==> src/rtl/gray_count_sched_if.sv <==
// Bundle between the requester logic, the shared gray_count instance and the
// scheduler. The scheduler takes the slave side; whoever owns the requesters
// and the counter takes the master side.
interface gray_count_sched_if #(
   parameter int WIDTH = 8,
   parameter int NREQ  = 4
);
   logic [NREQ-1:0]       req;
   logic [NREQ*WIDTH-1:0] target;
   logic [WIDTH-1:0]      gray_in;
   logic                  cnt_enable;
   logic                  cnt_clear;
   logic [NREQ-1:0]       grant;
   logic                  busy;
   logic [NREQ-1:0]       done;
   logic                  err;

   modport master (
      output req, target, gray_in,
      input  cnt_enable, cnt_clear, grant, busy, done, err
   );

   modport slave (
      input  req, target, gray_in,
      output cnt_enable, cnt_clear, grant, busy, done, err
   );
endinterface

==> src/rtl/gray_count_sched.sv <==
// Round-robin scheduler sharing one gray_count among NREQ requesters.
// A granted requester gets a counter clear, then the counter is enabled until
// its gray output equals the gray code of the latched binary target. A
// watchdog ends runs that never match; dropping req aborts a run silently.
module gray_count_sched #(
   parameter int WIDTH = 8,
   parameter int NREQ  = 4
) (
   input  logic            clk,
   input  logic            reset,
   gray_count_sched_if.slave bus
);

   localparam int PTR_W = $clog2(NREQ);
   // Watchdog needs to hold 2^WIDTH, so two spare bits are plenty.
   localparam int WD_W  = WIDTH + 2;
   // Value of the watchdog while the (2^WIDTH+1)-th enabled cycle is under way.
   localparam logic [WD_W-1:0] WD_LAST = WD_W'(1) << WIDTH;

   typedef enum logic [1:0] {
      IDLE,
      CLEAR,
      RUN,
      DONE
   } state_t;

   state_t            state_reg,  state_next;
   logic [NREQ-1:0]   grant_reg,  grant_next;
   logic [PTR_W-1:0]  ptr_reg,    ptr_next;
   logic [WIDTH-1:0]  tgt_reg,    tgt_next;
   logic [WD_W-1:0]   wdog_reg,   wdog_next;
   logic              err_reg,    err_next;

   logic              pick_valid;
   logic [PTR_W-1:0]  pick_idx;
   logic [NREQ-1:0]   pick_onehot;
   logic [WIDTH-1:0]  tgt_gray;
   logic              owner_req;
   logic              match;
   logic              wd_hit;
   logic              cnt_enable_c;
   logic              cnt_clear_c;
   logic [NREQ-1:0]   done_c;

   assign tgt_gray    = tgt_reg ^ (tgt_reg >> 1);
   assign owner_req   = |(bus.req & grant_reg);
   assign match       = (bus.gray_in == tgt_gray);
   assign wd_hit      = (wdog_reg == WD_LAST);
   assign pick_onehot = {{(NREQ-1){1'b0}}, 1'b1} << pick_idx;

   // Round-robin search: first requester above the last owner, wrapping.
   always_comb begin
      pick_valid = 1'b0;
      pick_idx   = '0;
      for (int k = 1; k <= NREQ; k++) begin
         if (!pick_valid && bus.req[(int'(ptr_reg) + k) % NREQ]) begin
            pick_valid = 1'b1;
            pick_idx   = PTR_W'((int'(ptr_reg) + k) % NREQ);
         end
      end
   end

   // Next-state and counter-control decode; match beats watchdog beats abort.
   always_comb begin
      state_next   = state_reg;
      grant_next   = grant_reg;
      ptr_next     = ptr_reg;
      tgt_next     = tgt_reg;
      wdog_next    = wdog_reg;
      err_next     = err_reg;
      cnt_enable_c = 1'b0;
      cnt_clear_c  = 1'b0;
      done_c       = '0;
      case (state_reg)
         IDLE: begin
            if (pick_valid) begin
               grant_next = pick_onehot;
               tgt_next   = bus.target[int'(pick_idx)*WIDTH +: WIDTH];
               ptr_next   = pick_idx;
               err_next   = 1'b0;
               state_next = CLEAR;
            end
         end
         CLEAR: begin
            cnt_clear_c = 1'b1;
            wdog_next   = '0;
            if (!owner_req) begin
               grant_next = '0;
               state_next = IDLE;
            end else begin
               state_next = RUN;
            end
         end
         RUN: begin
            // No step on the abort cycle, so the counter freezes where it was.
            cnt_enable_c = !match && owner_req;
            if (cnt_enable_c) begin
               wdog_next = wdog_reg + WD_W'(1);
            end
            if (match) begin
               state_next = DONE;
            end else if (wd_hit) begin
               err_next   = 1'b1;
               state_next = DONE;
            end else if (!owner_req) begin
               grant_next = '0;
               state_next = IDLE;
            end
         end
         DONE: begin
            done_c     = grant_reg;
            grant_next = '0;
            state_next = IDLE;
         end
         default: begin
            grant_next = '0;
            state_next = IDLE;
         end
      endcase
   end

   // State registers; pointer starts at the top so requester 0 wins first.
   always_ff @(posedge clk or negedge reset) begin
      if (!reset) begin
         state_reg <= IDLE;
         grant_reg <= '0;
         ptr_reg   <= PTR_W'(NREQ - 1);
         tgt_reg   <= '0;
         wdog_reg  <= '0;
         err_reg   <= 1'b0;
      end else begin
         state_reg <= state_next;
         grant_reg <= grant_next;
         ptr_reg   <= ptr_next;
         tgt_reg   <= tgt_next;
         wdog_reg  <= wdog_next;
         err_reg   <= err_next;
      end
   end

   assign bus.grant      = grant_reg;
   assign bus.busy       = (state_reg != IDLE);
   assign bus.err        = err_reg;
   assign bus.cnt_enable = cnt_enable_c;
   assign bus.cnt_clear  = cnt_clear_c;
   assign bus.done       = done_c;

endmodule

==> src/flat_wrapper.sv <==
// flat-port wrapper written by rule: the top's interface ports become plain ports
module gray_count_sched_flat 
#(
   parameter int WIDTH = 8,
   parameter int NREQ  = 4
)
  (clk, reset, bus_req, bus_target, bus_gray_in, bus_cnt_enable, bus_cnt_clear, bus_grant, bus_busy, bus_done, bus_err);
  gray_count_sched_if #(.WIDTH(WIDTH), .NREQ(NREQ)) bus_i ();
  input  logic clk;
  input  logic reset;
  input wire logic [$bits(bus_i.req)-1:0] bus_req;
  input wire logic [$bits(bus_i.target)-1:0] bus_target;
  input wire logic [$bits(bus_i.gray_in)-1:0] bus_gray_in;
  output wire logic [$bits(bus_i.cnt_enable)-1:0] bus_cnt_enable;
  output wire logic [$bits(bus_i.cnt_clear)-1:0] bus_cnt_clear;
  output wire logic [$bits(bus_i.grant)-1:0] bus_grant;
  output wire logic [$bits(bus_i.busy)-1:0] bus_busy;
  output wire logic [$bits(bus_i.done)-1:0] bus_done;
  output wire logic [$bits(bus_i.err)-1:0] bus_err;
  assign bus_i.req = bus_req;
  assign bus_i.target = bus_target;
  assign bus_i.gray_in = bus_gray_in;
  assign bus_cnt_enable = bus_i.cnt_enable;
  assign bus_cnt_clear = bus_i.cnt_clear;
  assign bus_grant = bus_i.grant;
  assign bus_busy = bus_i.busy;
  assign bus_done = bus_i.done;
  assign bus_err = bus_i.err;
  gray_count_sched #(.WIDTH(WIDTH), .NREQ(NREQ)) u_core (.clk(clk), .reset(reset), .bus(bus_i));
endmodule
==> config.mk <==
export PLATFORM = ihp-sg13g2
export DESIGN_NAME = gray_count_sched_flat
export DESIGN_NICKNAME = d
export VERILOG_FILES = /design/src/rtl/gray_count_sched_if.sv /design/src/rtl/gray_count_sched.sv /design/src/flat_wrapper.sv
export SDC_FILE = /design/constraint.sdc
export NUM_CORES = 1
export LEC_CHECK = 0
export BUFFER_PORTS_ARGS = -buffer_cell sg13g2_buf_2
export CELL_PAD_IN_SITES_DETAIL_PLACEMENT = 0
export CELL_PAD_IN_SITES_GLOBAL_PLACEMENT = 1
export CORE_ASPECT_RATIO = 1.25
export CORE_MARGIN = 20
export CORE_UTILIZATION = 40
export DETAILED_ROUTE_END_ITERATION = 16
export GPL_ROUTABILITY_DRIVEN = 0
export HOLD_SLACK_MARGIN = 0.1
export PLACE_DENSITY = 0.75
export SLEW_MARGIN = 10
export SYNTH_ARGS = -nofsm -noshare
export SYNTH_HDL_FRONTEND = slang
export SYNTH_SLANG_ARGS = --single-unit
==> constraint.sdc <==
create_clock -name clk -period 3.3 [get_ports clk]
set_clock_uncertainty 0.1 [all_clocks]
set_input_delay 0.66 -clock clk [delete_from_list [all_inputs] [get_ports clk]]
set_output_delay 0.66 -clock clk [all_outputs]
set_load 0.1 [all_outputs]
==> flow_metrics.tcl, run 1 <==
set metrics [dict create \
    p_sw_share_pct 37.7 \
    fillers 491 \
    drv_fanout 0 \
    ys_seq_elements 27 \
    clk_latency_ns 0.20 \
    slew_viol_final 0 \
    rows 26 \
    dp_cells 275 \
    grt_pass1_vias 1830 \
    avgViaCountPerCell 6.23 \
    synth_nets 260 \
    syn_to_final_growth_pct 16.3 \
    whs_ns 0.231 \
    synth_common_cells "27 x dfrbpq_1, 18 x nand2_1, 16 x mux2_1, 16 x o21ai_1, 14 x nor2_1" \
    max_stage_delay_ns 0.33 \
    fin_crit_ns 2.55 \
    synth_area_leaders "dfrbpq_1 38%, mux4_1 8.7%, mux2_1 8.3%, o21ai_1 4.1%, nand2_1 3.7%" \
    path_cells "buf_2, xnor2_1, nand3b_1, a221oi_1, and2_1, nor3_1, buf_2" \
    setup-violations-final 0 \
    fin_util_pct 49.6 \
    final.period_utilization_pct 77.4 \
    synth_most_common_cell "dfrbpq_1" \
    largest_reg_flops 10 \
    hold_violations 0 \
    p_total_mw 1.51 \
    max_freq_ghz 0.391 \
    grt_first_pass_wirelength_mm 12.0 \
    drtIter0Drc 101 \
    ys.flop_type "dfrbpq_1" \
    synthCells 214 \
    die_w_um 124 \
    hpwl_mm 6.18 \
    power_frac_comb_pct 48.8 \
    setup-tns-final_ns 0 \
    die_h_um 145 \
    grt-ovfl-total 0 \
    grt_max_degree 9 \
    cts_buffers 5 \
    dp_slack_ns 0.734 \
    slowest_stage "a221oi_1" \
    syn_area_per_cell_um2 16.4 \
    wl_metal3_mm 3.10 \
    post_dp_cell_area_um2 4000 \
    required_ns 2.54 \
    cap_violations 0 \
    netSwitchingPower_mw 0.568 \
    clockBufferDepth 2 \
    critical_path.endpoint_type "output pin" \
    initial_core_util_pct 42.7 \
    vias 1752 \
    reg2reg_from "u_core.state_reg[1]$_DFFE_PN0P_" \
    synth_top_area_share_pct 37.7 \
    yosys.cell_types.count 31 \
    ys_warn_count 1 \
    post_drt_wl_per_cell_um 27.0 \
    drive_gt1_share_pct 22.8 \
    numClockSinks 27 \
    status "finished, final reports clean" \
    crit_fanout 6 \
    power.density_nw_per_um2 369 \
    antenna_found_initial 0 \
    crit_path_start "bus_gray_in[5]" \
    mappedNetlistArea_um2 3510 \
    die_area_um2 17900 \
    layout_setup_ws_ns 0.746 \
    grt_setup_unrepaired "false" \
    io_pins 58 \
    p_int_mw 0.937 \
    io_buffers 57 \
    startpoint_type "input pin" \
    max_slew_margin_pct 81.5 \
    cp_common_cell "buf_2" \
    clockPowerShare_pct 8.3 \
    cts_hold_buf 0 \
    metal2_length_mm 4.25 \
    grt_util_all_layers_pct 5.87 \
    min_path_type "register to register" \
    routed_wirelength_mm 7.58 \
    cts_root_buf "buf_4" \
    ant_nets 0 \
    stdcell_area_um2 4080 \
    drcViolationCount 0 \
    wl_metal4_um 223 \
    leakage_nw 275 \
    stdcell_count 281 \
    critPathKind "input pin to output pin" \
    n_tap_cell 0 \
    seqPwrFrac_pct 43.0 \
    cts_max_level 2 \
    cts.repair.resized 0 \
    clk_pin_slew_ns 0.05 \
    cp_data_arrival_time_ns 1.79 \
    yosysTopAreaCell "dfrbpq_1" \
    core_area_um2 8210 \
    post-cts-setup-buffers 0 \
    hp-start "u_core.bus.grant[2]$_DFFE_PN0P_" \
    irDropWorstVdd_mv 6.02 \
    worst_pin_slew_ns 0.465 \
    yosysSeqAreaShare_pct 37.7 \
    first_pass_iters 4 \
    antenna_cells 0 \
    nets 328 \
    tritoncts "done" \
]
power groups by stage:
stage                     Sequential, mW  Clock [mW]  Combinational [mW]
after floorplan                    0.707           0               0.515
after global placement             0.655           0               0.734
after detailed placement           0.655           0               0.739
after CTS                          0.649       0.129               0.740
after global routing               0.657       0.138               0.794
final                              0.646       0.124               0.734
cells by family (layout without fill, tap and decap cells):
logic type,Yosys count,in the layout,synth area share [%]
and+or+nand+nor,94,94,25.2
AOI/OAI and AO/OA,39,39,11.5
DFF,27,27,37.7
muxes,24,24,17.0
buffers and inverters,23,90,5.69
xor gates and xnor gates,7,7,2.90
worst paths after layout:
| check | to | depth (start not counted) | slack (ns) |
|---|---|---|---|
| max | bus_cnt_enable | 7 | 0.75 |
| max reg2reg | u_core.tgt_reg[5]$_DFFE_PN0P_ | 7 | 1.38 |
| min | u_core.bus.grant[2]$_DFFE_PN0P_ | 2 | 0.23 |
| max in group asynchronous | u_core.wdog_reg[2]$_DFFE_PN0P_ | 3 | 1.99 |
| min reg2reg | u_core.bus.grant[2]$_DFFE_PN0P_ | 2 | 0.23 |
| min in group asynchronous | u_core.tgt_reg[6]$_DFFE_PN0P_ | 1 | 0.59 |
per-layer routing:
metal   vias to the layer above  GRT usage, %  share of wire (%)
Metal1                      951             -                  -
Metal2                      748          15.7                 56
Metal3                       53          8.66                 41
Metal4                        0             0                2.9
Metal5                        -             0                  0
cell type report:
type,count,area [um^2],area share (%)
Clock buffer,5,72.6,1.78
Clock inverter,1,5.44,0.134
Inverter,13,70.8,1.74
Multi-Input combinational cell,164,1980,48.7
Sequential cell,27,1320,32.5
Timing Repair Buffer,71,621,15.2
cells in the final DEF, fill, tap and decap left out, drive strengths merged:
master	n
buf	76
dfrbpq	27
nand2	18
o21ai	16
mux2	16
nor2	15
inv	14
nand3	9
a21oi	8
mux4	8
nor4	8
nor3	6
a22oi	6
nand4	6
and2	5
nand2b	5
nor2b	5
a21o	5
xor2	4
nand3b	4
a221oi	4
or4	4
xnor2	3
or2	3
and3	3
or3	2
and4	1
critical path: cells and delay by family:
family                 cells  cell delay (ns)
AO/OA/AOI/OAI              1             0.33
XOR/XNOR                   1             0.10
AND/OR/NAND/NOR            3             0.44
buffers and inverters      2             0.27
(Power assumes the default switching activity.)
==> run 2, diff against run 1 <==
--- a/config.mk
+++ b/config.mk
@@ -10,11 +10,11 @@
 export CELL_PAD_IN_SITES_GLOBAL_PLACEMENT = 1
 export CORE_ASPECT_RATIO = 1.25
 export CORE_MARGIN = 20
-export CORE_UTILIZATION = 40
+export CORE_UTILIZATION = 38
 export DETAILED_ROUTE_END_ITERATION = 16
 export GPL_ROUTABILITY_DRIVEN = 0
 export HOLD_SLACK_MARGIN = 0.1
-export PLACE_DENSITY = 0.75
+export PLACE_DENSITY = 0.74
 export SLEW_MARGIN = 10
 export SYNTH_ARGS = -nofsm -noshare
 export SYNTH_HDL_FRONTEND = slang
==> constraint.sdc (replaced) <==
create_clock -name clk -period 2.07 [get_ports clk]
set_clock_uncertainty 0.1 [all_clocks]
set_input_delay 0.414 -clock clk [delete_from_list [all_inputs] [get_ports clk]]
set_output_delay 0.414 -clock clk [all_outputs]
set_load 0.1 [all_outputs]
==> run 2 against run 1 <==
Compared with the run above: sequential share of layout area decreased by 0.82 points; register-to-register slack got worse by 0.93 ns; final cell count is 2.8% higher; global-route usage is 0.12 points lower; combinational power grew 63%; non-clock buffer count up 8; critical path depth is the same; sequential cell count did not move; sequential power rose by 59%; first-iteration DRC count is 13% lower; worst hold slack about the same; clock power grew 58%; highest routed layer unchanged.
==> flow_metrics.tcl, run 2 (synthesis results as in run 1) <==
set metrics [dict create \
    tritoncts "done" \
    metal2_length_mm 4.32 \
    io_pins 58 \
    power.density_nw_per_um2 580 \
    final_common_cell "buf_2" \
    cts_hold_buf 0 \
    clockBufferDepth 2 \
    post-cts-setup-buffers 0 \
    clk_pin_slew_ns 0.05 \
    hold_violations 0 \
    fin_crit_ns 1.76 \
    rr_worst_depth 9 \
    leakage_nw 301 \
    post_drt_wl_per_cell_um 26.4 \
    crit_fanout 2 \
    critPathKind "input pin to output pin" \
    first_pass_iters 4 \
    required_ns 1.56 \
    grt.busiest_layer "Metal2" \
    cts_buffers 5 \
    die_area_um2 18600 \
    grt-ovfl-total 0 \
    max_slew_margin_pct 85.2 \
    critical_path.endpoint_type "output pin" \
    n_tap_cell 0 \
    grt_setup_unrepaired "false" \
    clk_latency_ns 0.19 \
    antenna_found_initial 0 \
    final_cell_mix "59 x buf_2, 27 x dfrbpq_1, 19 x buf_1, 18 x nand2_1" \
    min_path_type "register to register" \
    final.period_utilization_pct 85.0 \
    wl_metal3_mm 3.18 \
    io_buffers 57 \
    grt_use_metal4_pct 0 \
    cts_max_level 2 \
    avgViaCountPerCell 6.12 \
    grt_util_all_layers_pct 5.75 \
    antenna_cells 0 \
    drcViolationCount 0 \
    drive_gt1_share_pct 23.2 \
    nets 336 \
    vias 1768 \
    cap_violations 0 \
    max_freq_ghz 0.568 \
    cp_data_arrival_time_ns 1.25 \
    gr-usage-metal3_pct 8.70 \
    cts_root_buf "buf_4" \
    setup-violations-final 0 \
    grt_use_metal2_pct 15.1 \
    numClockSinks 27 \
    rows 27 \
    core_area_um2 8720 \
    drv_fanout 0 \
    grt_first_pass_wirelength_mm 12.0 \
    wl_metal4_um 141 \
    grt_max_degree 9 \
    p_total_mw 2.43 \
    slew_viol_final 0 \
    die_h_um 147 \
    hpwl_mm 6.38 \
    irDropWorstVdd_mv 4.97 \
    routed_wirelength_mm 7.63 \
    ant_nets 0 \
    syn_to_final_growth_pct 19.3 \
    initial_core_util_pct 40.2 \
    status "finished, final reports clean" \
    worst_pin_slew_ns 0.370 \
    largest_reg_flops 10 \
    drtIter0Drc 88 \
    cts.repair.resized 0 \
    grt_pass1_vias 1912 \
    setup-tns-final_ns 0 \
    hold_depth 1 \
    startpoint_type "input pin" \
    die_w_um 126 \
]
[run 2: worst paths after layout]
check	end	slack [ns]	from
worst max-delay path	bus_cnt_enable	0.31	bus_gray_in[4]
worst min-delay path	u_core.tgt_reg[0]$_DFFE_PN0P_	0.23	u_core.tgt_reg[0]$_DFFE_PN0P_
worst max register to register	u_core.wdog_reg[8]$_DFFE_PN0P_	0.45	u_core.tgt_reg[5]$_DFFE_PN0P_
worst min register to register	u_core.tgt_reg[0]$_DFFE_PN0P_	0.23	u_core.tgt_reg[0]$_DFFE_PN0P_
max in group asynchronous	u_core.state_reg[0]$_DFFE_PN0P_	1.09	reset
min in group asynchronous	u_core.bus.err$_DFFE_PN0P_	0.33	reset
[run 2: critical path: stages]
cell and delay [ns]:
buf_2 0.05, xor2_1 0.14, or3_1 0.11, a22oi_1 0.08, and2_1 0.10, nor3_2 0.21
buf_16 0.15
[run 2: per-layer routing]
metal	up-vias	part of all wire, %
Metal5	-	0
Metal2	776	57
Metal3	29	42
Metal4	0	1.8
Metal1	963	-
[run 2: through the flow]
step	instances	util, %	worst slack, ns	hold WS [ns]	instance area, um^2
after floorplan	214	-	0.0550	0.196	3510
after global placement	283	47.0	0.245	0.219	4100
after detailed placement	283	47.0	0.215	0.226	4100
after CTS	289	47.9	0.292	0.237	4180
after global routing	289	47.9	0.238	0.248	4180
final	289	47.9	0.310	0.232	4180
[run 2: report_power, final]
group	switching [mW]	internal, mW
Sequential	0.0992	0.934
Combinational	0.706	0.490
Clock	0.105	0.0908
[run 2: layout make-up]
type                       instances  area (um^2)
multi-input combinational        164         1990
fill                             537         4540
clock inverter                     1         5.44
timing repair buffer              79          719
inverter                          13         70.8
sequential                        27         1320
clock buffer                       5         72.6
==> run 3, diff against run 2 <==
--- a/config.mk
+++ b/config.mk
@@ -14,8 +14,8 @@
 export DETAILED_ROUTE_END_ITERATION = 16
 export GPL_ROUTABILITY_DRIVEN = 0
 export HOLD_SLACK_MARGIN = 0.1
-export PLACE_DENSITY = 0.74
-export SLEW_MARGIN = 10
+export PLACE_DENSITY = 0.76
+export SLEW_MARGIN = 20
 export SYNTH_ARGS = -nofsm -noshare
 export SYNTH_HDL_FRONTEND = slang
 export SYNTH_SLANG_ARGS = --single-unit
==> run 3 against run 2 <==
Compared with the run above: final cell count is the same; critical path depth is the same; sequential share of layout area is essentially flat; sequential power is essentially flat; clock power grew 3%; die area is the same; wire length grew 2.5%; sequential cell count is the same; design area is essentially flat; fmax shrank 0.80%; first-iteration DRC count grew 20%.
==> flow_metrics.tcl, run 3 (synthesis results as in run 1) <==
set metrics [dict create \
    status "finished, final reports clean" \
    grt_pass1_vias 1885 \
    metal2_length_mm 4.55 \
    startpoint_type "input pin" \
    io_pins 58 \
    cts.repair.resized 0 \
    io_buffers 57 \
    tritoncts "done" \
    clockBufferDepth 2 \
    fillers 539 \
    initial_core_util_pct 40.2 \
    power.density_nw_per_um2 582 \
    grt_first_pass_wirelength_mm 12.2 \
    syn_to_final_growth_pct 19.4 \
    vias 1781 \
    core_area_um2 8720 \
    cts_buffers 5 \
    hpwl_mm 6.41 \
    max_freq_ghz 0.564 \
    hold_violations 0 \
    min_path_type "register to register" \
    post_drt_wl_per_cell_um 27.1 \
    crit_fanout 3 \
    stdcell_area_um2 4180 \
    multi_input_area_um2 1990 \
    die_h_um 147 \
    wl_metal4_um 128 \
    routed_wirelength_mm 7.83 \
    cp_data_arrival_time_ns 1.26 \
    fin_crit_ns 1.77 \
    cts_root_buf "buf_4" \
    cts_max_level 2 \
    cap_violations 0 \
    wl_metal3_mm 3.14 \
    clk_latency_ns 0.20 \
    setup-tns-final_ns 0 \
    cts_hold_buf 0 \
    stdcell_count 289 \
    avgViaCountPerCell 6.16 \
    n_tap_cell 0 \
    p_total_mw 2.44 \
    antenna_found_initial 0 \
    grt_setup_unrepaired "false" \
    ant_nets 0 \
    dp_slack_ns 0.257 \
    setup-violations-final 0 \
    grt-ovfl-total 0 \
    fin_util_pct 48.0 \
    slew_viol_final 0 \
    drive_gt1_share_pct 22.8 \
    die_area_um2 18600 \
    clk_pin_slew_ns 0.05 \
    drv_fanout 0 \
    worst_pin_slew_ns 0.381 \
    ff_latch_area_um2 1320 \
    leakage_nw 301 \
    drcViolationCount 0 \
    grt_max_degree 9 \
    post-cts-setup-buffers 0 \
    final_common_cell "buf_2" \
    numClockSinks 27 \
    required_ns 1.56 \
    rows 27 \
    max_slew_margin_pct 84.8 \
    die_w_um 126 \
    layout_setup_ws_ns 0.296 \
    critPathKind "input pin to output pin" \
    largest_reg_flops 10 \
    final_cell_mix "57 x buf_2, 27 x dfrbpq_1, 20 x buf_1, 18 x nand2_1" \
    grt_util_all_layers_pct 5.90 \
    irDropWorstVdd_mv 9.04 \
    critical_path.endpoint_type "output pin" \
    antenna_cells 0 \
    first_pass_iters 4 \
    drtIter0Drc 106 \
    post_dp_cell_area_um2 4110 \
    nets 336 \
    final.period_utilization_pct 85.7 \
    whs_ns 0.234 \
    dp_cells 283 \
]
-- run 3: changes by cell type in the layout (fill, tap and decap cells not counted) --
cell | before | now
buf_4 | 5 | 6
buf_2 | 59 | 57
buf_1 | 19 | 20
-- run 3: power breakdown --
part	internal [mW]	switching [mW]
registers	0.934	0.104
logic	0.497	0.699
clock network	0.0909	0.111
-- run 3: metal layers --
| layer | GRT usage [%] | part of all wire [%] |
|---|---|---|
| Metal3 | 8.38 | 40 |
| Metal4 | 0 | 1.6 |
| Metal2 | 16.2 | 58 |
| Metal5 | 0 | 0.17 |
-- run 3: worst max-delay path, cell delays in order --
cell     delay [ns]
buf_2          0.06
xor2_1         0.12
or3_1          0.11
a22oi_1        0.08
and2_1         0.11
nor3_2         0.21
buf_16         0.15
-- run 3: cell type report --
| cell class | count | area share, % |
|---|---|---|
| timing repair buffer | 79 | 17.3 |
| inverter | 13 | 1.69 |
| clock inverter | 1 | 0.130 |
| multi-input combinational | 164 | 47.6 |
| sequential | 27 | 31.6 |
| clock buffer | 5 | 1.73 |
-- run 3: final timing paths --
path / startpoint / endpoint / slack, ns / cells past startpoint
max: bus_gray_in[3] / bus_cnt_enable / 0.30 / 7
min: u_core.bus.grant[2]$_DFFE_PN0P_ / u_core.bus.grant[2]$_DFFE_PN0P_ / 0.23 / 2
max reg2reg: u_core.tgt_reg[5]$_DFFE_PN0P_ / u_core.wdog_reg[1]$_DFFE_PN0P_ / 0.50 / 8
min reg2reg: u_core.bus.grant[2]$_DFFE_PN0P_ / u_core.bus.grant[2]$_DFFE_PN0P_ / 0.23 / 2
max in group asynchronous: reset / u_core.tgt_reg[1]$_DFFE_PN0P_ / 1.08 / 3
min in group asynchronous: reset / u_core.wdog_reg[3]$_DFFE_PN0P_ / 0.33 / 1
